The PDK used here is IHP SG13G2 with a modified .lib file: the timing, capacitance and power values were changed, while the .lef, .gds and wire RC files are unchanged. All results below are for the modified .lib, and differ from what the original PDK gives.

===== src/rtl/indirect_csr_arbiter.sv =====
// indirect_csr_arbiter: round-robin arbiter funnelling NUM_REQ four-phase CSR requesters onto one
// four-phase CSR target. Define INDIRECT_CSR_ARB_TIMEOUT_EN to compile in the target-ack timeout.
module indirect_csr_arbiter #(
  parameter int NUM_REQ        = 2,
  parameter int CMD_W          = 16,
  parameter int AW             = 19,
  parameter int DW             = 64,
  parameter int TIMEOUT_CYCLES = 1024
) (
  input  logic                 i_csr_clk,
  input  logic                 i_csr_rst,
  input  logic [NUM_REQ*CMD_W-1:0] i_req_cmd,
  input  logic [NUM_REQ*AW-1:0]    i_req_addr,
  input  logic [NUM_REQ*DW-1:0]    i_req_writedata,
  output logic [DW-1:0]        o_req_readdata,
  output logic [NUM_REQ-1:0]   o_req_ack,
  output logic [1:0]           o_req_rresp,
  output logic [1:0]           o_req_bresp,
  output logic [CMD_W-1:0]     o_csr_cmd,
  output logic [AW-1:0]        o_csr_addr,
  output logic [DW-1:0]        o_csr_writedata,
  input  logic [DW-1:0]        i_csr_readdata,
  input  logic                 i_csr_ack,
  input  logic [1:0]           i_csr_rresp,
  input  logic [1:0]           i_csr_bresp
);

  // state    | meaning
  // IDLE     | no transaction; arbitrate pending requesters and latch the winner
  // ISSUE    | one cycle: drive the target, or answer an illegal command locally
  // WAIT_ACK | target command held until i_csr_ack (or timeout when compiled in)
  // RESP     | requester ack held until its cmd and the target ack have both dropped

  localparam int GW = (NUM_REQ > 1) ? $clog2(NUM_REQ) : 1;
  localparam logic [1:0] CMD_NOOP    = 2'd0;
  localparam logic [1:0] CMD_READ    = 2'd1;
  localparam logic [1:0] CMD_ILLEGAL = 2'd3;
  localparam logic [1:0] RESP_ERR    = 2'b10;
  localparam logic [NUM_REQ-1:0] ACK_ONE = NUM_REQ'(1);

  if (NUM_REQ < 2 || NUM_REQ > 4 || TIMEOUT_CYCLES < 1) begin : g_bad_param
    $error("indirect_csr_arbiter: NUM_REQ must be 2..4 and TIMEOUT_CYCLES at least 1");
  end

  typedef enum logic [1:0] {IDLE, ISSUE, WAIT_ACK, RESP} state_t;

  state_t           state;
  logic [GW-1:0]    last_grant;
  logic [GW-1:0]    grant;
  logic [CMD_W-1:0] lat_cmd;
  logic [AW-1:0]    lat_addr;
  logic [DW-1:0]    lat_wdata;

`ifdef INDIRECT_CSR_ARB_TIMEOUT_EN
  localparam int TW = $clog2(TIMEOUT_CYCLES + 1);
  logic [TW-1:0] tmo_cnt;
`endif

  logic [NUM_REQ-1:0] pending;
  logic [GW-1:0]      rr_pick;
  logic [GW-1:0]      cand;
  logic [1:0]         grant_code;

  // Scan from the slot after last_grant; the nearest pending requester wins, last_grant itself last.
  always_comb begin
    pending = '0;
    cand    = '0;
    for (int i = 0; i < NUM_REQ; i++)
      pending[i] = (i_req_cmd[i*CMD_W +: 2] != CMD_NOOP);
    rr_pick = last_grant;
    for (int k = NUM_REQ; k >= 1; k--) begin
      cand = GW'((int'(last_grant) + k) % NUM_REQ);
      if (pending[cand]) rr_pick = cand;
    end
    grant_code = i_req_cmd[int'(grant)*CMD_W +: 2];
  end

  always_ff @(posedge i_csr_clk) begin
    if (i_csr_rst) begin
      state           <= IDLE;
      last_grant      <= GW'(NUM_REQ - 1);
      grant           <= '0;
      lat_cmd         <= '0;
      lat_addr        <= '0;
      lat_wdata       <= '0;
      o_req_ack       <= '0;
      o_req_readdata  <= '0;
      o_req_rresp     <= '0;
      o_req_bresp     <= '0;
      o_csr_cmd       <= '0;
      o_csr_addr      <= '0;
      o_csr_writedata <= '0;
`ifdef INDIRECT_CSR_ARB_TIMEOUT_EN
      tmo_cnt         <= '0;
`endif
    end else begin
      case (state)
        IDLE: begin
          if (|pending) begin
            grant     <= rr_pick;
            lat_cmd   <= i_req_cmd[int'(rr_pick)*CMD_W +: CMD_W];
            lat_addr  <= i_req_addr[int'(rr_pick)*AW +: AW];
            lat_wdata <= i_req_writedata[int'(rr_pick)*DW +: DW];
            state     <= ISSUE;
          end
        end

        ISSUE: begin
          if (lat_cmd[1:0] == CMD_ILLEGAL) begin
            o_req_readdata <= '0;
            o_req_rresp    <= RESP_ERR;
            o_req_bresp    <= RESP_ERR;
            o_req_ack      <= ACK_ONE << grant;
            state          <= RESP;
          end else begin
            o_csr_cmd       <= lat_cmd;
            o_csr_addr      <= lat_addr;
            o_csr_writedata <= lat_wdata;
`ifdef INDIRECT_CSR_ARB_TIMEOUT_EN
            tmo_cnt         <= '0;
`endif
            state           <= WAIT_ACK;
          end
        end

        WAIT_ACK: begin
          if (i_csr_ack) begin
            o_csr_cmd <= '0;
            o_req_ack <= ACK_ONE << grant;
            if (lat_cmd[1:0] == CMD_READ) begin
              o_req_readdata <= i_csr_readdata;
              o_req_rresp    <= i_csr_rresp;
              o_req_bresp    <= 2'b00;
            end else begin
              o_req_readdata <= '0;
              o_req_rresp    <= 2'b00;
              o_req_bresp    <= i_csr_bresp;
            end
            state <= RESP;
          end
`ifdef INDIRECT_CSR_ARB_TIMEOUT_EN
          else if (tmo_cnt == TW'(TIMEOUT_CYCLES - 1)) begin
            o_csr_cmd      <= '0;
            o_req_ack      <= ACK_ONE << grant;
            o_req_readdata <= '0;
            o_req_rresp    <= RESP_ERR;
            o_req_bresp    <= RESP_ERR;
            state          <= RESP;
          end else begin
            tmo_cnt <= tmo_cnt + 1'b1;
          end
`endif
        end

        // A late target ack after a timeout is simply waited out here.
        RESP: begin
          if (grant_code == CMD_NOOP && !i_csr_ack) begin
            o_req_ack  <= '0;
            last_grant <= grant;
            state      <= IDLE;
          end
        end

        default: state <= IDLE;
      endcase
    end
  end

endmodule

===== config.mk =====
export PLATFORM = ihp-sg13g2
export DESIGN_NAME = indirect_csr_arbiter
export DESIGN_NICKNAME = d
export VERILOG_FILES = /design/src/rtl/indirect_csr_arbiter.sv
export SDC_FILE = /design/constraint.sdc
export NUM_CORES = 1
export LEC_CHECK = 0
export ABC_AREA = 0
export ABC_CLOCK_PERIOD_IN_PS = 1200
export BUFFER_PORTS_ARGS = -buffer_cell sg13g2_buf_2
export CELL_PAD_IN_SITES_DETAIL_PLACEMENT = 1
export CELL_PAD_IN_SITES_GLOBAL_PLACEMENT = 1
export CORE_MARGIN = 17
export CORE_UTILIZATION = 43
export CTS_BUF_LIST = sg13g2_buf_2
export DETAILED_ROUTE_END_ITERATION = 6
export LIB_FILES = /design/modified/sg13g2_stdcell_typ_1p20V_25C.lib
export PLACE_DENSITY = 0.84
export SYNTH_ARGS = -nofsm -noshare
export SYNTH_HDL_FRONTEND = slang
export SYNTH_SLANG_ARGS = --single-unit
export TNS_END_PERCENT = 5

===== constraint.sdc =====
create_clock -name i_csr_clk -period 1.2 [get_ports i_csr_clk]
set_clock_uncertainty 0.05 [all_clocks]
set_input_delay 0.18 -clock i_csr_clk [delete_from_list [all_inputs] [get_ports i_csr_clk]]
set_output_delay 0.18 -clock i_csr_clk [all_outputs]
set_load 0.005 [all_outputs]

===== ihp-sg13g2_excerpts/config.mk =====
# Some lines of ihp-sg13g2/config.mk
# The design's config.mk overrides what is set with ?=.
export DONT_USE_CELLS += \
sg13g2_lgcp_1 \
sg13g2_sighold \
sg13g2_slgcp_1 \
sg13g2_dfrbp_2
export MIN_ROUTING_LAYER    ?= Metal2
export MAX_ROUTING_LAYER    ?= Metal5

===== ihp-sg13g2_excerpts/tech.lef =====
# Some lines of ihp-sg13g2/lef/sg13g2_tech.lef
LAYER Metal2
  TYPE ROUTING ;
  DIRECTION VERTICAL ;
  PITCH 0.48 ;
  WIDTH 0.20 ;
END Metal2
LAYER Metal3
  TYPE ROUTING ;
  DIRECTION HORIZONTAL ;
  PITCH 0.42 ;
  WIDTH 0.20 ;
END Metal3
LAYER Metal4
  TYPE ROUTING ;
  DIRECTION VERTICAL ;
  PITCH 0.48 ;
  WIDTH 0.20 ;
END Metal4
LAYER Metal5
  TYPE ROUTING ;
  DIRECTION HORIZONTAL ;
  PITCH 0.42 ;
  WIDTH 0.20 ;
END Metal5
# Some lines of ihp-sg13g2/lef/sg13g2_stdcell.lef
SITE CoreSite
  CLASS CORE ;
  SIZE 0.48 BY 3.78 ;
END CoreSite

===== ihp-sg13g2_excerpts/setRC.tcl =====
# Some lines of ihp-sg13g2/setRC.tcl
# kohm/um and pF/um, for estimates until the routed wires are extracted.
set_layer_rc -layer Metal2 -resistance 2.53519E-03 -capacitance 1.69121E-04
set_layer_rc -layer Metal3 -resistance 1.54329E-03 -capacitance 1.82832E-04
set_layer_rc -layer Metal4 -resistance 6.31424E-04 -capacitance 1.66454E-04
set_layer_rc -layer Metal5 -resistance 6.84051E-04 -capacitance 8.57431E-05
set_wire_rc -signal -resistance 2.07259E-03 -capacitance 1.73072E-04
set_wire_rc -clock -resistance 2.48603E-03 -capacitance 1.44812E-04

===== ihp-sg13g2_excerpts/modified/cells.lib =====
/* modified .lib (not the original values) */
/* An excerpt, not the whole library; the values are the modified ones that the flow read. It holds,
   for a selection of cell families, the type with the most instances after synthesis (run 1). It
   also covers part of the worst setup path after layout (run 1). Delay tables are given for some
   arcs of that path, cut to the rows and columns near its slews and loads. The other tables are
   samples, cut to their first index points. Other cells, attributes and tables are omitted. */
/* /design/modified/sg13g2_stdcell_typ_1p20V_25C.lib (modified) */
library (sg13g2_stdcell_typ_1p20V_25C) {
  delay_model : table_lookup;
  capacitive_load_unit (1,pf);
  leakage_power_unit : "1pW";
  time_unit : "1ns";
  voltage_unit : "1V";
  input_threshold_pct_fall : 50;
  input_threshold_pct_rise : 50;
  nom_voltage : 1.2;
  output_threshold_pct_fall : 50;
  output_threshold_pct_rise : 50;
  slew_lower_threshold_pct_fall : 20;
  slew_lower_threshold_pct_rise : 20;
  slew_upper_threshold_pct_fall : 80;
  slew_upper_threshold_pct_rise : 80;
  power_lut_template (POWER_7x7ds1) {
    variable_1 : input_transition_time;
    variable_2 : total_output_net_capacitance;
  }
  lu_table_template (TIMING_DELAY_7x7ds1) {
    variable_1 : input_net_transition;
    variable_2 : total_output_net_capacitance;
  }
  power_lut_template (passive_POWER_7x1ds1) {
    variable_1 : input_transition_time;
  }
  cell (sg13g2_a21oi_1) {
    area : 9.072;
    cell_leakage_power : 232.388;
    pin (Y) {
      direction : "output";
      function : "!((A1*A2)+B1)";
      timing () {
        related_pin : "A1";
        timing_sense : negative_unate;
        timing_type : combinational;
        cell_rise (TIMING_DELAY_7x7ds1) {
          index_1 ("0.0186, 0.0966, 0.174");
          index_2 ("0.001, 0.0234");
          values ( \
            "0.0379973, 0.144749", \
            "0.0588447, 0.171041", \
            "0.0702566, 0.193146" \
          );
        }
      }
    }
    pin (A1) {
      direction : "input";
      capacitance : 0.00325503;
    }
    pin (A2) {
      direction : "input";
      capacitance : 0.00329345;
    }
    pin (B1) {
      direction : "input";
      capacitance : 0.00310855;
    }
  }
  cell (sg13g2_and2_1) {
    area : 9.072;
    cell_leakage_power : 178.893;
    pin (X) {
      direction : "output";
      function : "(A*B)";
      timing () {
        related_pin : "A";
        timing_sense : positive_unate;
        timing_type : combinational;
        cell_rise (TIMING_DELAY_7x7ds1) {
          index_1 ("0.0186, 0.0966, 0.174");
          index_2 ("0.001, 0.0234, 0.039");
          values ( \
            "0.0596677, 0.121574, 0.160907", \
            "0.0886385, 0.151421, 0.190685", \
            "0.10765, 0.171176, 0.210643" \
          );
        }
      }
    }
    pin (A) {
      direction : "input";
      capacitance : 0.00320363;
    }
    pin (B) {
      direction : "input";
      capacitance : 0.00319551;
    }
  }
  cell (sg13g2_buf_1) {
    area : 7.2576;
    pin (X) {
      direction : "output";
      function : "A";
      timing () {
        related_pin : "A";
        timing_sense : positive_unate;
        timing_type : combinational;
        cell_rise (TIMING_DELAY_7x7ds1) {
          index_1 ("0.0186, 0.0966");
          index_2 ("0.0648, 0.108");
          values ( \
            "0.21697, 0.329911", \
            "0.248809, 0.361923" \
          );
        }
      }
    }
    pin (A) {
      direction : "input";
      capacitance : 0.00228602;
    }
  }
  cell (sg13g2_buf_2) {
    area : 9.072;
    cell_leakage_power : 241.455;
    pin (X) {
      direction : "output";
      function : "A";
      timing () {
        related_pin : "A";
        timing_sense : positive_unate;
        timing_type : combinational;
        cell_fall (TIMING_DELAY_7x7ds1) {
          index_1 ("0.0186, 0.0966");
          index_2 ("0.001, 0.0468");
          values ( \
            "0.0573848, 0.115214", \
            "0.091489, 0.15054" \
          );
        }
      }
    }
    pin (A) {
      direction : "input";
      capacitance : 0.00264545;
    }
  }
  cell (sg13g2_buf_4) {
    area : 14.5152;
    pin (X) {
      direction : "output";
      function : "A";
      timing () {
        related_pin : "A";
        timing_sense : positive_unate;
        timing_type : combinational;
        cell_rise (TIMING_DELAY_7x7ds1) {
          index_1 ("0.0186, 0.0966, 0.174, 0.3294");
          index_2 ("0.001, 0.0936");
          values ( \
            "0.0666109, 0.137684", \
            "0.105808, 0.177993", \
            "0.133545, 0.208054", \
            "0.174855, 0.254408" \
          );
        }
      }
    }
    pin (A) {
      direction : "input";
      capacitance : 0.00373917;
    }
  }
  cell (sg13g2_dfrbpq_1) {
    area : 48.9888;
    cell_leakage_power : 622.83;
    pin (Q) {
      direction : "output";
      function : "IQ";
      timing () {
        related_pin : "CLK";
        timing_sense : non_unate;
        timing_type : rising_edge;
        cell_rise (TIMING_DELAY_7x7ds1) {
          index_1 ("0.0186, 0.0966, 0.174");
          index_2 ("0.001, 0.0234");
          values ( \
            "0.162564, 0.230418", \
            "0.201638, 0.27009", \
            "0.228334, 0.29666" \
          );
        }
      }
    }
    pin (CLK) {
      direction : "input";
      capacitance : 0.00310204;
      internal_power () {
        rise_power (passive_POWER_7x1ds1) {
          index_1 ("0.0186, 0.0966");
          values ( \
            "0.0187796, 0.0181228" \
          );
        }
      }
    }
    pin (D) {
      direction : "input";
      capacitance : 0.00158997;
    }
    pin (RESET_B) {
      direction : "input";
      capacitance : 0.00569706;
    }
    ff (IQ,IQN) {
      clear : "RESET_B'";
      clocked_on : "CLK";
      next_state : "D";
    }
  }
  cell (sg13g2_dlygate4sd3_1) {
    area : 16.3296;
    pin (X) {
      direction : "output";
      function : "A";
      timing () {
        related_pin : "A";
        timing_sense : positive_unate;
        timing_type : combinational;
        cell_fall (TIMING_DELAY_7x7ds1) {
          index_1 ("0.0186, 0.0966");
          index_2 ("0.001, 0.0234");
          values ( \
            "0.337394, 0.410829", \
            "0.37795, 0.451363" \
          );
        }
      }
    }
    pin (A) {
      direction : "input";
      capacitance : 0.00151677;
    }
  }
  cell (sg13g2_inv_1) {
    area : 5.4432;
    cell_leakage_power : 77.4939;
    pin (Y) {
      direction : "output";
      function : "!(A)";
      timing () {
        related_pin : "A";
        timing_sense : negative_unate;
        timing_type : combinational;
        cell_rise (TIMING_DELAY_7x7ds1) {
          index_1 ("0.0186, 0.0966, 0.174");
          index_2 ("0.001, 0.0234");
          values ( \
            "0.0236494, 0.0976314", \
            "0.0458084, 0.146486", \
            "0.0568782, 0.185185" \
          );
        }
      }
    }
    pin (A) {
      direction : "input";
      capacitance : 0.0031542;
    }
  }
  cell (sg13g2_mux2_1) {
    area : 18.144;
    cell_leakage_power : 270.973;
    pin (X) {
      direction : "output";
      function : "(!S*A0)+(S*A1)";
      timing () {
        related_pin : "A0";
        timing_sense : positive_unate;
        timing_type : combinational;
        cell_rise (TIMING_DELAY_7x7ds1) {
          index_1 ("0.0186, 0.0966");
          index_2 ("0.001, 0.0234, 0.039");
          values ( \
            "0.0863164, 0.163473, 0.211971", \
            "0.125117, 0.202637, 0.251241" \
          );
        }
      }
    }
    pin (A0) {
      direction : "input";
      capacitance : 0.00283616;
    }
    pin (A1) {
      direction : "input";
      capacitance : 0.0029423;
    }
    pin (S) {
      direction : "input";
      capacitance : 0.00515132;
    }
  }
  cell (sg13g2_nand2_1) {
    area : 7.2576;
    cell_leakage_power : 159.241;
    pin (Y) {
      direction : "output";
      function : "!(A*B)";
      timing () {
        related_pin : "A";
        timing_sense : negative_unate;
        timing_type : combinational;
        cell_rise (TIMING_DELAY_7x7ds1) {
          index_1 ("0.0186, 0.0966, 0.174");
          index_2 ("0.001, 0.0234");
          values ( \
            "0.0258985, 0.0990207", \
            "0.0498244, 0.147645", \
            "0.0617644, 0.186171" \
          );
        }
      }
      internal_power () {
        related_pin : "B";
        rise_power (POWER_7x7ds1) {
          index_1 ("0.0186, 0.0966");
          index_2 ("0.001, 0.0234, 0.039");
          values ( \
            "0.00274295, 0.00295042, 0.00291571", \
            "0.00252844, 0.002759, 0.00276631" \
          );
        }
      }
    }
    pin (A) {
      direction : "input";
      capacitance : 0.00291479;
    }
    pin (B) {
      direction : "input";
      capacitance : 0.0030079;
    }
  }
  cell (sg13g2_nor4_1) {
    area : 10.8864;
    cell_leakage_power : 160.616;
    pin (Y) {
      direction : "output";
      function : "!(A+B+C+D)";
      timing () {
        related_pin : "C";
        timing_sense : negative_unate;
        timing_type : combinational;
        cell_rise (TIMING_DELAY_7x7ds1) {
          index_1 ("0.0186, 0.0966");
          index_2 ("0.001, 0.0234, 0.039");
          values ( \
            "0.0947025, 0.353612, 0.531424", \
            "0.117919, 0.378675, 0.557104" \
          );
        }
      }
      internal_power () {
        related_pin : "D";
        rise_power (POWER_7x7ds1) {
          index_1 ("0.0186, 0.0966");
          index_2 ("0.001, 0.0234");
          values ( \
            "0.0061553, 0.00667949", \
            "0.00586664, 0.00628452" \
          );
        }
      }
    }
    pin (A) {
      direction : "input";
      capacitance : 0.00322569;
    }
    pin (B) {
      direction : "input";
      capacitance : 0.00324324;
    }
    pin (C) {
      direction : "input";
      capacitance : 0.00321012;
    }
    pin (D) {
      direction : "input";
      capacitance : 0.0030592;
    }
  }
  cell (sg13g2_nor4_2) {
    area : 21.7728;
    pin (Y) {
      direction : "output";
      function : "!(A+B+C+D)";
      timing () {
        related_pin : "A";
        timing_sense : negative_unate;
        timing_type : combinational;
        cell_rise (TIMING_DELAY_7x7ds1) {
          index_1 ("0.0186, 0.0966");
          index_2 ("0.001, 0.0468");
          values ( \
            "0.107868, 0.374531", \
            "0.13256, 0.399756" \
          );
        }
      }
      timing () {
        related_pin : "C";
        timing_sense : negative_unate;
        timing_type : combinational;
        cell_fall (TIMING_DELAY_7x7ds1) {
          index_1 ("0.0966, 0.174, 0.3294");
          index_2 ("0.001, 0.0468, 0.078");
          values ( \
            "0.0547068, 0.123603, 0.159603", \
            "0.0703578, 0.158825, 0.200504", \
            "0.0909405, 0.212039, 0.264441" \
          );
        }
      }
    }
    pin (A) {
      direction : "input";
      capacitance : 0.00621959;
    }
    pin (B) {
      direction : "input";
      capacitance : 0.00617453;
    }
    pin (C) {
      direction : "input";
      capacitance : 0.00612582;
    }
    pin (D) {
      direction : "input";
      capacitance : 0.00597669;
    }
  }
  cell (sg13g2_o21ai_1) {
    area : 9.072;
    cell_leakage_power : 235.55;
    pin (Y) {
      direction : "output";
      function : "!((A1+A2)*B1)";
      timing () {
        related_pin : "A1";
        timing_sense : negative_unate;
        timing_type : combinational;
        cell_rise (TIMING_DELAY_7x7ds1) {
          index_1 ("0.0186, 0.0966, 0.174");
          index_2 ("0.001, 0.0234, 0.039");
          values ( \
            "0.0675099, 0.225863, 0.334294", \
            "0.0963018, 0.258592, 0.367309", \
            "0.115023, 0.286603, 0.395717" \
          );
        }
      }
    }
    pin (A1) {
      direction : "input";
      capacitance : 0.00424815;
    }
    pin (A2) {
      direction : "input";
      capacitance : 0.00420916;
    }
    pin (B1) {
      direction : "input";
      capacitance : 0.00404413;
    }
  }
  cell (sg13g2_or2_1) {
    area : 9.072;
    cell_leakage_power : 118.342;
    pin (X) {
      direction : "output";
      function : "(A+B)";
      timing () {
        related_pin : "A";
        timing_sense : positive_unate;
        timing_type : combinational;
        cell_rise (TIMING_DELAY_7x7ds1) {
          index_1 ("0.0186, 0.0966, 0.174");
          index_2 ("0.001, 0.0234");
          values ( \
            "0.0467844, 0.101543", \
            "0.0776302, 0.132823", \
            "0.0975225, 0.153437" \
          );
        }
      }
    }
    pin (A) {
      direction : "input";
      capacitance : 0.0025675;
    }
    pin (B) {
      direction : "input";
      capacitance : 0.002389;
    }
  }
  cell (sg13g2_tiehi) {
    area : 7.2576;
    cell_leakage_power : 79.5506;
    pin (L_HI) {
      direction : "output";
      function : "1";
    }
  }
}

(results with the modified .lib)
======== Cells and area after synthesis (run 1), for the excerpt's cell types ========
cells by type
  cell                           count  total area (µm²)
  dfrbpq_1                       272    13325.0
  nand2_1                        257    1865.2
  nor4_1                         214    2329.7
  a21oi_1                        173    1569.5
  nor4_2                         78     1698.3
  buf_2                          43     390.1
  buf_4                          42     609.6
  buf_1                          33     239.5
  o21ai_1                        6      54.4
  or2_1                          3      27.2
  and2_1                         2      18.1
  mux2_1                         1      18.1
  tiehi                          1      7.3
  inv_1                          1      5.4
  types not in the excerpt (16)  256    2995.5
  total                          1382   25153.0

======== Cell delays on the worst setup path of the routed design (run 1) ========
Extracted parasitics: loads include the wires, and delays are computed at the effective capacitance, not at the whole load.
launch
  path kind ............................... in2reg
  arrival at the input port ............... 0.1800 ns
arc by arc
  cell           timing arc  edges         input wire delay (ns)  slew at the input (ns)  load capacitance (pF)  cell delay (ns)  arrival at the output (ns)
  dlygate4sd3_1  A -> X      fall -> fall  0.0002                 0.0005                  0.0160                 0.3769           0.5572
  buf_2          A -> X      fall -> fall  0.0004                 0.0730                  0.0164                 0.1007           0.6583
  nor4_2         A -> Y      fall -> rise  0.0003                 0.0360                  0.0115                 0.1747           0.8333
  buf_4          A -> X      rise -> rise  0.0001                 0.1497                  0.0825                 0.1862           1.0196
  buf_1          A -> X      rise -> rise  0.0060                 0.0950                  0.0693                 0.2585           1.2841
  nor4_2         C -> Y      rise -> fall  0.0024                 0.2690                  0.0124                 0.1099           1.3964
  nor4_1         C -> Y      fall -> rise  0.0002                 0.0735                  0.0117                 0.2353           1.6319
at the end point
  data arrival time ....................... 1.6321 ns
  data required time ...................... 1.4723 ns
  path slack .............................. -0.1598 ns

(results with the modified .lib)
==> summary.txt, run 1 <==
Timing
  – Fin crit share: 113%
  – Relative slew slack: 87.3%
  – Top achievable clock speed: 735 MHz
  – Max-slew violation count: 0
  – Number of hold-slack violations in the final timing report: 0
  – Slew at the pin closest to its max-slew limit: 0.318 ns
  – Max-fanout violation count: 1
  – RSZ-0062 raised after global routing: true
  – PnR worst setup slack: -0.160 ns
  – Post-layout min period: 1.36 ns
  – Final setup vio count: 178

Cells and area
  – Most common cell after layout, fill and taps aside: sg13g2_buf_2
  – Seq. cell area: 13300 um2
  – Layout filler cell count: 3629
  – Most frequent cells in the layout: sg13g2_buf_2, sg13g2_tiehi, sg13g2_dfrbpq_1
  – Area used by multi-input combinational logic: 10200 um2
  – Number of standard cells in the layout, taps in and fillers out: 2660
  – Layout area overhead: 55.9%
  – Proportion of layout cells with a drive suffix above 1: 35.0%
  – Net count reported at finish: 2889

Floorplan
  – Placeable Area: 57500 um2
  – Overall die width: 276 um
  – Number of tap instances: 0
  – Vertical extent of the die: 276 um
  – Initial core utilization: 43.7%
  – Count of standard-cell rows: 63
  – IO Pins: 438
  – Overall die area: 76100 um2

Power and ir drop
  – Psw: 6370 uW
  – Cell Int Power: 27700 uW
  – Comb pwr share: 17.7%
  – Seq pwr share: 66.8%
  – Overall power: 34100 uW
  – Leak pwr: 1.58 uW
  – Fraction of power spent switching nets: 18.7%
  – Maximum vdd drop: 37.9 mV
  – Part of the power in the clock network: 15.5%
  – Pwr Density: 870 nW/um2

Synth
  – Average cell area after synthesis: 18.2 um2
  – Post-synthesis cell count: 1382
  – Area contributors post-synth: sg13g2_dfrbpq_1, sg13g2_nor4_1, sg13g2_nand2_1, sg13g2_nor4_2, sg13g2_a21oi_1
  – Synth area leader: sg13g2_dfrbpq_1
  – Number of synthesis warnings: 1
  – Portion of the post-synthesis area used by sequential elements: 53.0%
  – Synthesized cell area: 25200 um2
  – Area share of the leading cell type in the synthesized netlist: 53.0%
  – Seq cells post-synth: 272
  – Leading register cell type out of synthesis: sg13g2_dfrbpq_1
  – Count of distinct cell types in the synthesized netlist: 30

Min path
  – Min-delay worst type: input port to flip-flop
  – Worst hold path startpoint: i_req_cmd[1]

Setup path
  – Critical Setup Path Class: input port to flip-flop
  – Arrival time of the worst setup path: 1.63 ns
  – Worst setup startpoint: i_req_cmd[17]
  – Data required time at the worst endpoint: 1.47 ns
  – Nature of the critical path startpoint: input port
  – Worst Path Max Fanout: 8
  – Reg2Reg Launch Point: last_grant
  – Type of element capturing the critical path: flip-flop

Clocking
  – Clock net sink count: 272
  – Buffer depth of the longest clock path: 3
  – H-tree depth: 4
  – Clock latency at the later pin of the worst-skew pair: 0.50 ns
  – Clock Root Buffer: sg13g2_buf_2
  – TritonCTS clock tree: done
  – CTS Buf Count: 87
  – Clock transition at the registers of the reported paths: 0.08 ns

Detailed routing
  – Wire length on Metal3: 44400 um
  – Via count: 17800
  – Metal4 WL: 14200 um
  – Post-route DRC violation count: 0
  – Number of nets still failing antenna checks after routing: 0
  – Average wire length per cell after detail routing: 43.5 um
  – Detailed-router iteration count before antenna repair: 5
  – Routed length on Metal2: 56800 um
  – 1st-iter DRT viols: 1862
  – Routed wire length: 116000 um
  – Vias per cell: 6.69

Flow run
  – Max-cap violation count: 0

Global routing
  – Final global-route overflow total: 0
  – Largest net degree at the start of global routing: 17
  – Initial antenna violation count: 2
  – Global-route wire length before repair: 147000 um
  – Via count of the first global-routing pass: 17000
  – Global-route total usage across every layer: 17.2%

Placement
  – DP Wirelength: 59000 um
  – Placed insts: 2236
  – Global placer's final weighted congestion: 0.599
  – Worst-case setup slack after placement: -0.192 ns
  – # port buffers: 437

Outcome
  – Run status: finished with violations
  – Failing checks: max-fanout violations, negative setup slack
==> state kept, by name (all words and copies together), names as in the netlist <==
signal,cells
lat_wdata,64
o_csr_writedata,64
o_req_readdata,64
lat_addr,19
o_csr_addr,19
lat_cmd,16
o_csr_cmd,16
o_req_ack,2
o_req_bresp,2
o_req_rresp,2
state,2
grant,1
last_grant,1
==> power by group through the flow <==
stage	combinational [uW]	sequential (uW)	clock (uW)
6_report	6030	22800	5270
5_1_grt	6260	22800	5560
4_1_cts	4860	22700	4710
3_5_place_dp	4090	23000	0
3_3_place_gp	3940	23000	0
2_1_floorplan	2500	22900	0
==> per-stage QoR <==
step	hold WS, ns	util [%]	TNS [ns]	area (um2)
floorplan	0.231	-	0	27100
global placement	0.234	55.9	-12.80	32200
detailed placement	0.239	56.0	-19.75	32200
CTS	0.0318	65.7	-0.00310	37800
global route	0.0135	68.2	-17.42	39200
finish	0.0515	68.2	-6.86	39200
==> layout make-up <==
cell class                 count  area share [%]
inverter                       1          0.0139
timing repair buffer        1038            32.3
clock inverter                31           0.449
sequential                   272            34.0
clock buffer                  97            2.24
antenna                        1          0.0139
tie                          272            5.03
multi-input combinational    948            26.0
==> Yosys cell counts, types with 3 or more instances <==
cell / instances
sg13g2_nor2_1: 102
sg13g2_buf_16: 9
sg13g2_nor4_1: 214
sg13g2_buf_2: 43
sg13g2_dfrbpq_1: 272
sg13g2_buf_4: 42
sg13g2_nand3b_1: 6
sg13g2_buf_8: 33
sg13g2_nand2_1: 257
sg13g2_o21ai_1: 6
sg13g2_nand2b_1: 8
sg13g2_nand3_1: 83
sg13g2_or2_1: 3
sg13g2_nor4_2: 78
sg13g2_a21oi_1: 173
sg13g2_buf_1: 33
==> metal layers <==
metal   track usage (%)  up-vias  share of wire, %
Metal4             3.74       41                12
Metal5           0.0857        -              0.24
Metal3             23.7     1385                38
Metal2             44.0     8972                49
Metal1                -     7409                 -
==> critical path: stages <==
cell	delay [ns]
sg13g2_dlygate4sd3_1	0.38
sg13g2_buf_2	0.10
sg13g2_nor4_2	0.17
sg13g2_buf_4	0.19
sg13g2_buf_1	0.26
sg13g2_nor4_2	0.11
sg13g2_nor4_1	0.24
==> logic make-up (layout without fill, tap and decap cells) <==
group,count (synthesis),in the layout,synth area share [%]
other,1,273,0.0289
DFF,272,272,53.0
buffers and inverters,161,1167,9.67
and+or+nand+nor,764,764,30.6
muxes,1,1,0.0721
AOI/OAI and AO/OA,183,183,6.64
==> worst paths after layout <==
path | slack (ns) | depth (start not counted) | endpoint
max reg2reg | -0.12 | 7 | lat_wdata[59]
max | -0.16 | 7 | lat_wdata[59]
min | 0.05 | 5 | lat_cmd[1]
min reg2reg | 0.24 | 2 | o_csr_writedata[10]
==> what timing repair did <==
item | in CTS | in global routing
hold buffers | 265 | 1
cloned | 0 | 0
gates resized for setup | 36 | 168
setup endpoints to repair | 244 | 241
setup buffers | 5 | 25
pin swaps | 12 | 37
hold endpoints to repair | 169 | 4
Power figures use the tool's default switching activity.
==> run 2, diff against run 1 <==
--- a/config.mk
+++ b/config.mk
@@ -6,16 +6,16 @@
 export NUM_CORES = 1
 export LEC_CHECK = 0
 export ABC_AREA = 0
-export ABC_CLOCK_PERIOD_IN_PS = 1200
+export ABC_CLOCK_PERIOD_IN_PS = 1250
 export BUFFER_PORTS_ARGS = -buffer_cell sg13g2_buf_2
 export CELL_PAD_IN_SITES_DETAIL_PLACEMENT = 1
 export CELL_PAD_IN_SITES_GLOBAL_PLACEMENT = 1
 export CORE_MARGIN = 17
-export CORE_UTILIZATION = 43
+export CORE_UTILIZATION = 39
 export CTS_BUF_LIST = sg13g2_buf_2
 export DETAILED_ROUTE_END_ITERATION = 6
 export LIB_FILES = /design/modified/sg13g2_stdcell_typ_1p20V_25C.lib
-export PLACE_DENSITY = 0.84
+export PLACE_DENSITY = 0.8
 export SYNTH_ARGS = -nofsm -noshare
 export SYNTH_HDL_FRONTEND = slang
 export SYNTH_SLANG_ARGS = --single-unit
==> constraint.sdc (replaced) <==
create_clock -name i_csr_clk -period 1.25 [get_ports i_csr_clk]
set_clock_uncertainty 0.05 [all_clocks]
set_input_delay 0.1875 -clock i_csr_clk [delete_from_list [all_inputs] [get_ports i_csr_clk]]
set_output_delay 0.1875 -clock i_csr_clk [all_outputs]
set_load 0.005 [all_outputs]
(results with the modified .lib)
==> run 2 against run 1 <==
Net effect: the run still ends with max-fanout violations, negative setup slack unresolved; die area is 9.0% higher; sequential share of layout area is 0.26 points higher; clock power is 6.3% lower; first-iteration DRC count shrank 6.3%; utilization fell by 6.7 points; non-clock buffer count down 15; hold slack better by 0.033 ns; clock-buffer cell count stayed put; design area down 0.77%; combinational power down 8.0%; register-to-register slack better by 0.06 ns; total power decreased by 5.2%; largest cell class unchanged.
==> summary.txt, run 2 (same netlist as run 1, synthesis figures left out) <==
Outcome
  – Run status: finished with violations
  – Failing checks: max-fanout violations, negative setup slack

Clocking
  – CTS Buf Count: 86
  – Clock latency at the later pin of the worst-skew pair: 0.52 ns
  – Clock net sink count: 272
  – TritonCTS clock tree: done
  – Buffer depth of the longest clock path: 3
  – Clock Root Buffer: sg13g2_buf_2
  – H-tree depth: 4
  – Clock transition at the registers of the reported paths: 0.06 ns

Timing
  – Post-layout min period: 1.31 ns
  – Max-slew violation count: 0
  – Top achievable clock speed: 764 MHz
  – Final setup vio count: 17
  – Max-fanout violation count: 1
  – Fin crit share: 105%
  – PnR worst setup slack: -0.0588 ns
  – RSZ-0062 raised after global routing: true
  – Relative slew slack: 87.7%
  – Number of hold-slack violations in the final timing report: 0
  – Slew at the pin closest to its max-slew limit: 0.309 ns

Floorplan
  – Placeable Area: 63200 um2
  – Overall die area: 82900 um2
  – Vertical extent of the die: 288 um
  – Initial core utilization: 39.8%
  – Count of standard-cell rows: 66
  – IO Pins: 438
  – Overall die width: 288 um
  – Number of tap instances: 0

Setup path
  – Type of element capturing the critical path: flip-flop
  – Delay of the slowest critical-path stage: 0.21 ns
  – Crit path top cell by count: sg13g2_buf_8
  – Kind of cell adding the most delay to the critical path: simple AND/OR/NAND/NOR gates
  – Critical Setup Path Class: flip-flop to flip-flop
  – Cell at the slowest stage of the critical path: sg13g2_dfrbpq_1
  – Data required time at the worst endpoint: 1.52 ns
  – Reg2Reg Launch Point: state[0]
  – Worst setup startpoint: state[0]
  – Series of cell instances along the critical path: or2_2, buf_8, nor2_2, buf_8, buf_8, buf_4, nor2_1, nor4_1
  – Total buffers and inverters traversed by the critical path: 4
  – Nature of the critical path startpoint: flip-flop
  – Worst Path Max Fanout: 6
  – Arrival time of the worst setup path: 1.58 ns

Detailed routing
  – Post-route DRC violation count: 0
  – 1st-iter DRT viols: 1744
  – Wire length on Metal3: 41000 um
  – Detailed-router iteration count before antenna repair: 5
  – Metal4 WL: 10500 um
  – Average wire length per cell after detail routing: 40.0 um
  – Routed wire length: 106000 um
  – Number of nets still failing antenna checks after routing: 0
  – Routed length on Metal2: 54200 um
  – Vias per cell: 6.32
  – Via count: 16700

Placement
  – Placed insts: 2231
  – # port buffers: 437
  – Standard cell area after detailed placement: 32200 um2
  – Worst-case setup slack after placement: -0.178 ns
  – Global placer's final weighted congestion: 0.605
  – DP Wirelength: 59200 um

Global routing
  – Global-route total usage across every layer: 14.9%
  – Final global-route overflow total: 0
  – Largest net degree at the start of global routing: 17
  – Via count of the first global-routing pass: 16500
  – Initial antenna violation count: 2
  – Global-route wire length before repair: 138000 um

Cells and area
  – Largest registers: lat_wdata (64), o_csr_writedata (64), o_req_readdata (64)
  – Most frequent cells in the layout: sg13g2_buf_2, sg13g2_tiehi, sg13g2_dfrbpq_1
  – Layout filler cell count: 4090
  – Net count reported at finish: 2873
  – Layout area overhead: 54.7%
  – Proportion of layout cells with a drive suffix above 1: 33.1%
  – Final std cell area, no fill: 38900 um2
  – Most common cell after layout, fill and taps aside: sg13g2_buf_2
  – Number of standard cells in the layout, taps in and fillers out: 2649

Power and ir drop
  – Maximum vdd drop: 14.7 mV
  – Leak pwr: 2.09 uW
  – Pwr Density: 831 nW/um2
  – Overall power: 32300 uW

Flow run
  – Max-cap violation count: 0

Min path
  – Worst hold path startpoint: i_req_cmd[0]
  – Min-delay worst type: input port to flip-flop
run 2: metal layers:
metal   share of wire (%)  track usage (%)  vias to the layer above
Metal5              0.088                0                        -
Metal1                  -                -                     7390
Metal2                 51             38.6                     8356
Metal3                 39             20.2                      971
Metal4                9.9             2.78                       21
run 2: worst paths after layout:
path                            slack (ns)                  to  cells after the start
worst max-delay path                 -0.06       lat_wdata[48]                      8
worst min-delay path                  0.08          lat_cmd[0]                      5
worst max register to register       -0.06       lat_wdata[48]                      8
worst min register to register        0.25  o_csr_writedata[3]                      2
run 2: area by class of cell:
cell class                      instances  area (um2)  share of cell area [%]
Sequential cell                       272       13300                    34.3
Timing Repair Buffer                 1023       12400                    31.9
Multi-Input combinational cell        948       10100                    25.9
Tie cell                              272        1970                    5.07
Clock buffer                           97         880                    2.26
Clock inverter                         34         194                   0.499
Antenna cell                            2        10.9                  0.0280
Inverter                                1        5.44                  0.0140
run 2: power breakdown:
group | total, uW | switching (uW) | internal, uW
clock | 4940 | 2870 | 2070
sequential | 21800 | 366 | 21500
combinational | 5550 | 2550 | 3000
total | 32300 | 5780 | 26600
run 2: what timing repair did:
item | CTS | global route
gates resized for setup | 33 | 116
hold endpoints to repair | 169 | 2
setup buffers | 3 | 16
setup endpoints to repair | 149 | 219
hold buffers | 264 | 2
pin swaps | 15 | 104
run 2: through the flow:
| stage | hold slack (ns) | TNS, ns | utilization (%) |
|---|---|---|---|
| after floorplan | 0.231 | 0 | - |
| after CTS | 0.0135 | -0.0277 | 59.7 |
| after global placement | 0.234 | -6.18 | 50.8 |
| after global routing | 0.0199 | -8.87 | 61.5 |
| after detailed placement | 0.239 | -12.84 | 50.8 |
| final | 0.0850 | -0.376 | 61.5 |
run 2: worst min-delay path: stages:
cell	delay [ns]
sg13g2_buf_2	0.08
sg13g2_buf_1	0.11
sg13g2_a21o_1	0.10
sg13g2_nand3_1	0.06
sg13g2_a21oi_1	0.05
==> run 3, diff against run 2 <==
--- a/config.mk
+++ b/config.mk
@@ -6,16 +6,16 @@
 export NUM_CORES = 1
 export LEC_CHECK = 0
 export ABC_AREA = 0
-export ABC_CLOCK_PERIOD_IN_PS = 1250
+export ABC_CLOCK_PERIOD_IN_PS = 1610
 export BUFFER_PORTS_ARGS = -buffer_cell sg13g2_buf_2
 export CELL_PAD_IN_SITES_DETAIL_PLACEMENT = 1
 export CELL_PAD_IN_SITES_GLOBAL_PLACEMENT = 1
 export CORE_MARGIN = 17
-export CORE_UTILIZATION = 39
+export CORE_UTILIZATION = 46
 export CTS_BUF_LIST = sg13g2_buf_2
 export DETAILED_ROUTE_END_ITERATION = 6
 export LIB_FILES = /design/modified/sg13g2_stdcell_typ_1p20V_25C.lib
-export PLACE_DENSITY = 0.8
+export PLACE_DENSITY = 0.89
 export SYNTH_ARGS = -nofsm -noshare
 export SYNTH_HDL_FRONTEND = slang
 export SYNTH_SLANG_ARGS = --single-unit
==> constraint.sdc (replaced) <==
create_clock -name i_csr_clk -period 1.61 [get_ports i_csr_clk]
set_clock_uncertainty 0.05 [all_clocks]
set_input_delay 0.2415 -clock i_csr_clk [delete_from_list [all_inputs] [get_ports i_csr_clk]]
set_output_delay 0.2415 -clock i_csr_clk [all_outputs]
set_load 0.005 [all_outputs]
(results with the modified .lib)
==> run 3 against run 2 <==
Net effect: critical path depth is 2 lower; largest power group unchanged; highest routed layer unchanged; first-iteration DRC count rose by 16%; the run still ends with max-fanout violations, negative setup slack unresolved; fmax decreased by 22%; utilization grew 5.1 points; combinational power decreased by 36%; critical endpoint is now lat_wdata[23]; die area down 13%; register-to-register slack about the same.
==> summary.txt, run 3 (same netlist as run 1, synthesis figures left out) <==
Power and ir drop
  – Overall power: 24400 uW
  – Part of the power in the clock network: 16.1%
  – Cell Int Power: 19900 uW
  – Fraction of power spent switching nets: 18.5%
  – Leak pwr: 1.45 uW
  – Pwr Density: 682 nW/um2
  – Psw: 4520 uW
  – Seq pwr share: 69.4%
  – Comb pwr share: 14.5%
  – Maximum vdd drop: 11.3 mV

Clocking
  – Clock Root Buffer: sg13g2_buf_2
  – Clock transition at the registers of the reported paths: 0.09 ns
  – CTS Buf Count: 83
  – TritonCTS clock tree: done
  – H-tree depth: 4
  – Buffer depth of the longest clock path: 3
  – Clock latency at the later pin of the worst-skew pair: 0.49 ns
  – Clock net sink count: 272

Setup path
  – Delay of the slowest critical-path stage: 0.35 ns
  – Total buffers and inverters traversed by the critical path: 3
  – Worst Path Max Fanout: 7
  – Data required time at the worst endpoint: 1.80 ns
  – Critical Setup Path Class: flip-flop to flip-flop
  – Nature of the critical path startpoint: flip-flop
  – Type of element capturing the critical path: flip-flop
  – Series of cell instances along the critical path: or2_2, buf_8, buf_1, buf_1, nor4_1, nor4_1
  – Reg-to-reg slack, setup: -0.06 ns
  – Cell at the slowest stage of the critical path: sg13g2_nor4_1
  – Kind of cell adding the most delay to the critical path: simple AND/OR/NAND/NOR gates
  – Arrival time of the worst setup path: 1.86 ns

Timing
  – Number of hold-slack violations in the final timing report: 0
  – RSZ-0062 raised after global routing: true
  – Max-slew violation count: 0
  – Max-fanout violation count: 1
  – Final setup vio count: 2
  – PnR worst setup slack: -0.0601 ns
  – Slew at the pin closest to its max-slew limit: 0.372 ns
  – Fin crit share: 104%
  – Relative slew slack: 85.1%
  – Post-layout min period: 1.67 ns
  – Top achievable clock speed: 599 MHz

Detailed routing
  – Average wire length per cell after detail routing: 43.9 um
  – Number of nets still failing antenna checks after routing: 0
  – Top Layer Used: Metal5
  – 1st-iter DRT viols: 2020
  – Routed length on Metal2: 53300 um
  – Detailed-router iteration count before antenna repair: 6
  – Via count: 17600
  – Wire length on Metal3: 42800 um
  – Vias per cell: 6.86
  – Post-route DRC violation count: 0
  – Metal4 WL: 15600 um
  – Routed wire length: 112000 um

Cells and area
  – Most common cell after layout, fill and taps aside: sg13g2_buf_2
  – Largest registers: lat_wdata (64), o_csr_writedata (64), o_req_readdata (64)
  – Layout area overhead: 42.4%
  – Proportion of layout cells with a drive suffix above 1: 26.7%
  – Net count reported at finish: 2784
  – Most frequent cells in the layout: sg13g2_buf_2, sg13g2_dfrbpq_1, sg13g2_tiehi
  – Final std cell area, no fill: 35800 um2

Global routing
  – Via count of the first global-routing pass: 15200
  – Largest net degree at the start of global routing: 17
  – Final global-route overflow total: 0
  – Initial antenna violation count: 2
  – Global-route total usage across every layer: 15.1%
  – Global-route wire length before repair: 124000 um

Flow run
  – Max-cap violation count: 0

Placement
  – Standard cell area after detailed placement: 30900 um2
  – Global placer's final weighted congestion: 0.610
  – # port buffers: 437
  – DP Wirelength: 57000 um

Floorplan
  – Overall die area: 71700 um2
  – Vertical extent of the die: 268 um
  – IO Pins: 438
  – Overall die width: 268 um
  – Initial core utilization: 46.8%
  – Number of tap instances: 0
  – Count of standard-cell rows: 61
  – Placeable Area: 53800 um2

Outcome
  – Run status: finished with violations
  – Failing checks: max-fanout violations, negative setup slack

Min path
  – Min-delay worst type: input port to flip-flop
-- run 3: metrics by stage --
stage	hold slack (ns)	TNS (ns)	cells	utilization, %	worst slack (ns)
floorplan	0.231	0	1653	-	0.490
detailed placement	0.239	0	2196	57.5	0.127
global route	-0.0134	-1.24	2560	66.6	-0.122
finish	0.0380	-0.0805	2560	66.6	-0.0601
CTS	0.0000313	0	2443	63.0	0.0674
global placement	0.236	0	2196	57.5	0.130
-- run 3: worst paths after layout --
kind | startpoint | cells after the start | to
max | state[0] | 6 | lat_wdata[23]
min | i_req_writedata[8] | 3 | lat_wdata[8]
max reg2reg | state[0] | 6 | lat_wdata[23]
min reg2reg | o_csr_cmd[1] | 2 | o_csr_cmd[1]
-- run 3: layout make-up --
type | count | area (um2)
antenna | 1 | 5.44
inverter | 1 | 5.44
clock buffer | 97 | 880
sequential | 272 | 13300
timing repair buffer | 937 | 10100
clock inverter | 32 | 178
fill | 3539 | 18000
multi-input combinational | 948 | 9390
tie | 272 | 1970
-- run 3: what timing repair did --
item / CTS / global route
endpoints found under the hold margin: 103 / 74
setup buffers: 0 / 3
hold buffers: 118 / 113
resized for setup: 0 / 8
setup endpoints to repair: 0 / 14
-- run 3: per-layer routing --
metal / track usage [%] / vias up
Metal1: - / 7207
Metal2: 39.8 / 8664
Metal3: 21.3 / 1592
Metal4: 1.57 / 100
Metal5: 0 / -
-- run 3: power groups by stage --
stage	registers, uW	logic, uW	clock network [uW]
after detailed placement	17200	2650	0
after global placement	17100	2560	0
after CTS	16900	2880	3470
after floorplan	17100	1870	0
after global routing	17000	3720	4160
final	17000	3550	3920
-- run 3: worst register-to-register path, stage delays in order (launching register included) --
cell	delay, ns
sg13g2_dfrbpq_1	0.28
sg13g2_or2_2	0.18
sg13g2_buf_8	0.12
sg13g2_buf_1	0.15
sg13g2_buf_1	0.20
sg13g2_nor4_1	0.12
sg13g2_nor4_1	0.35
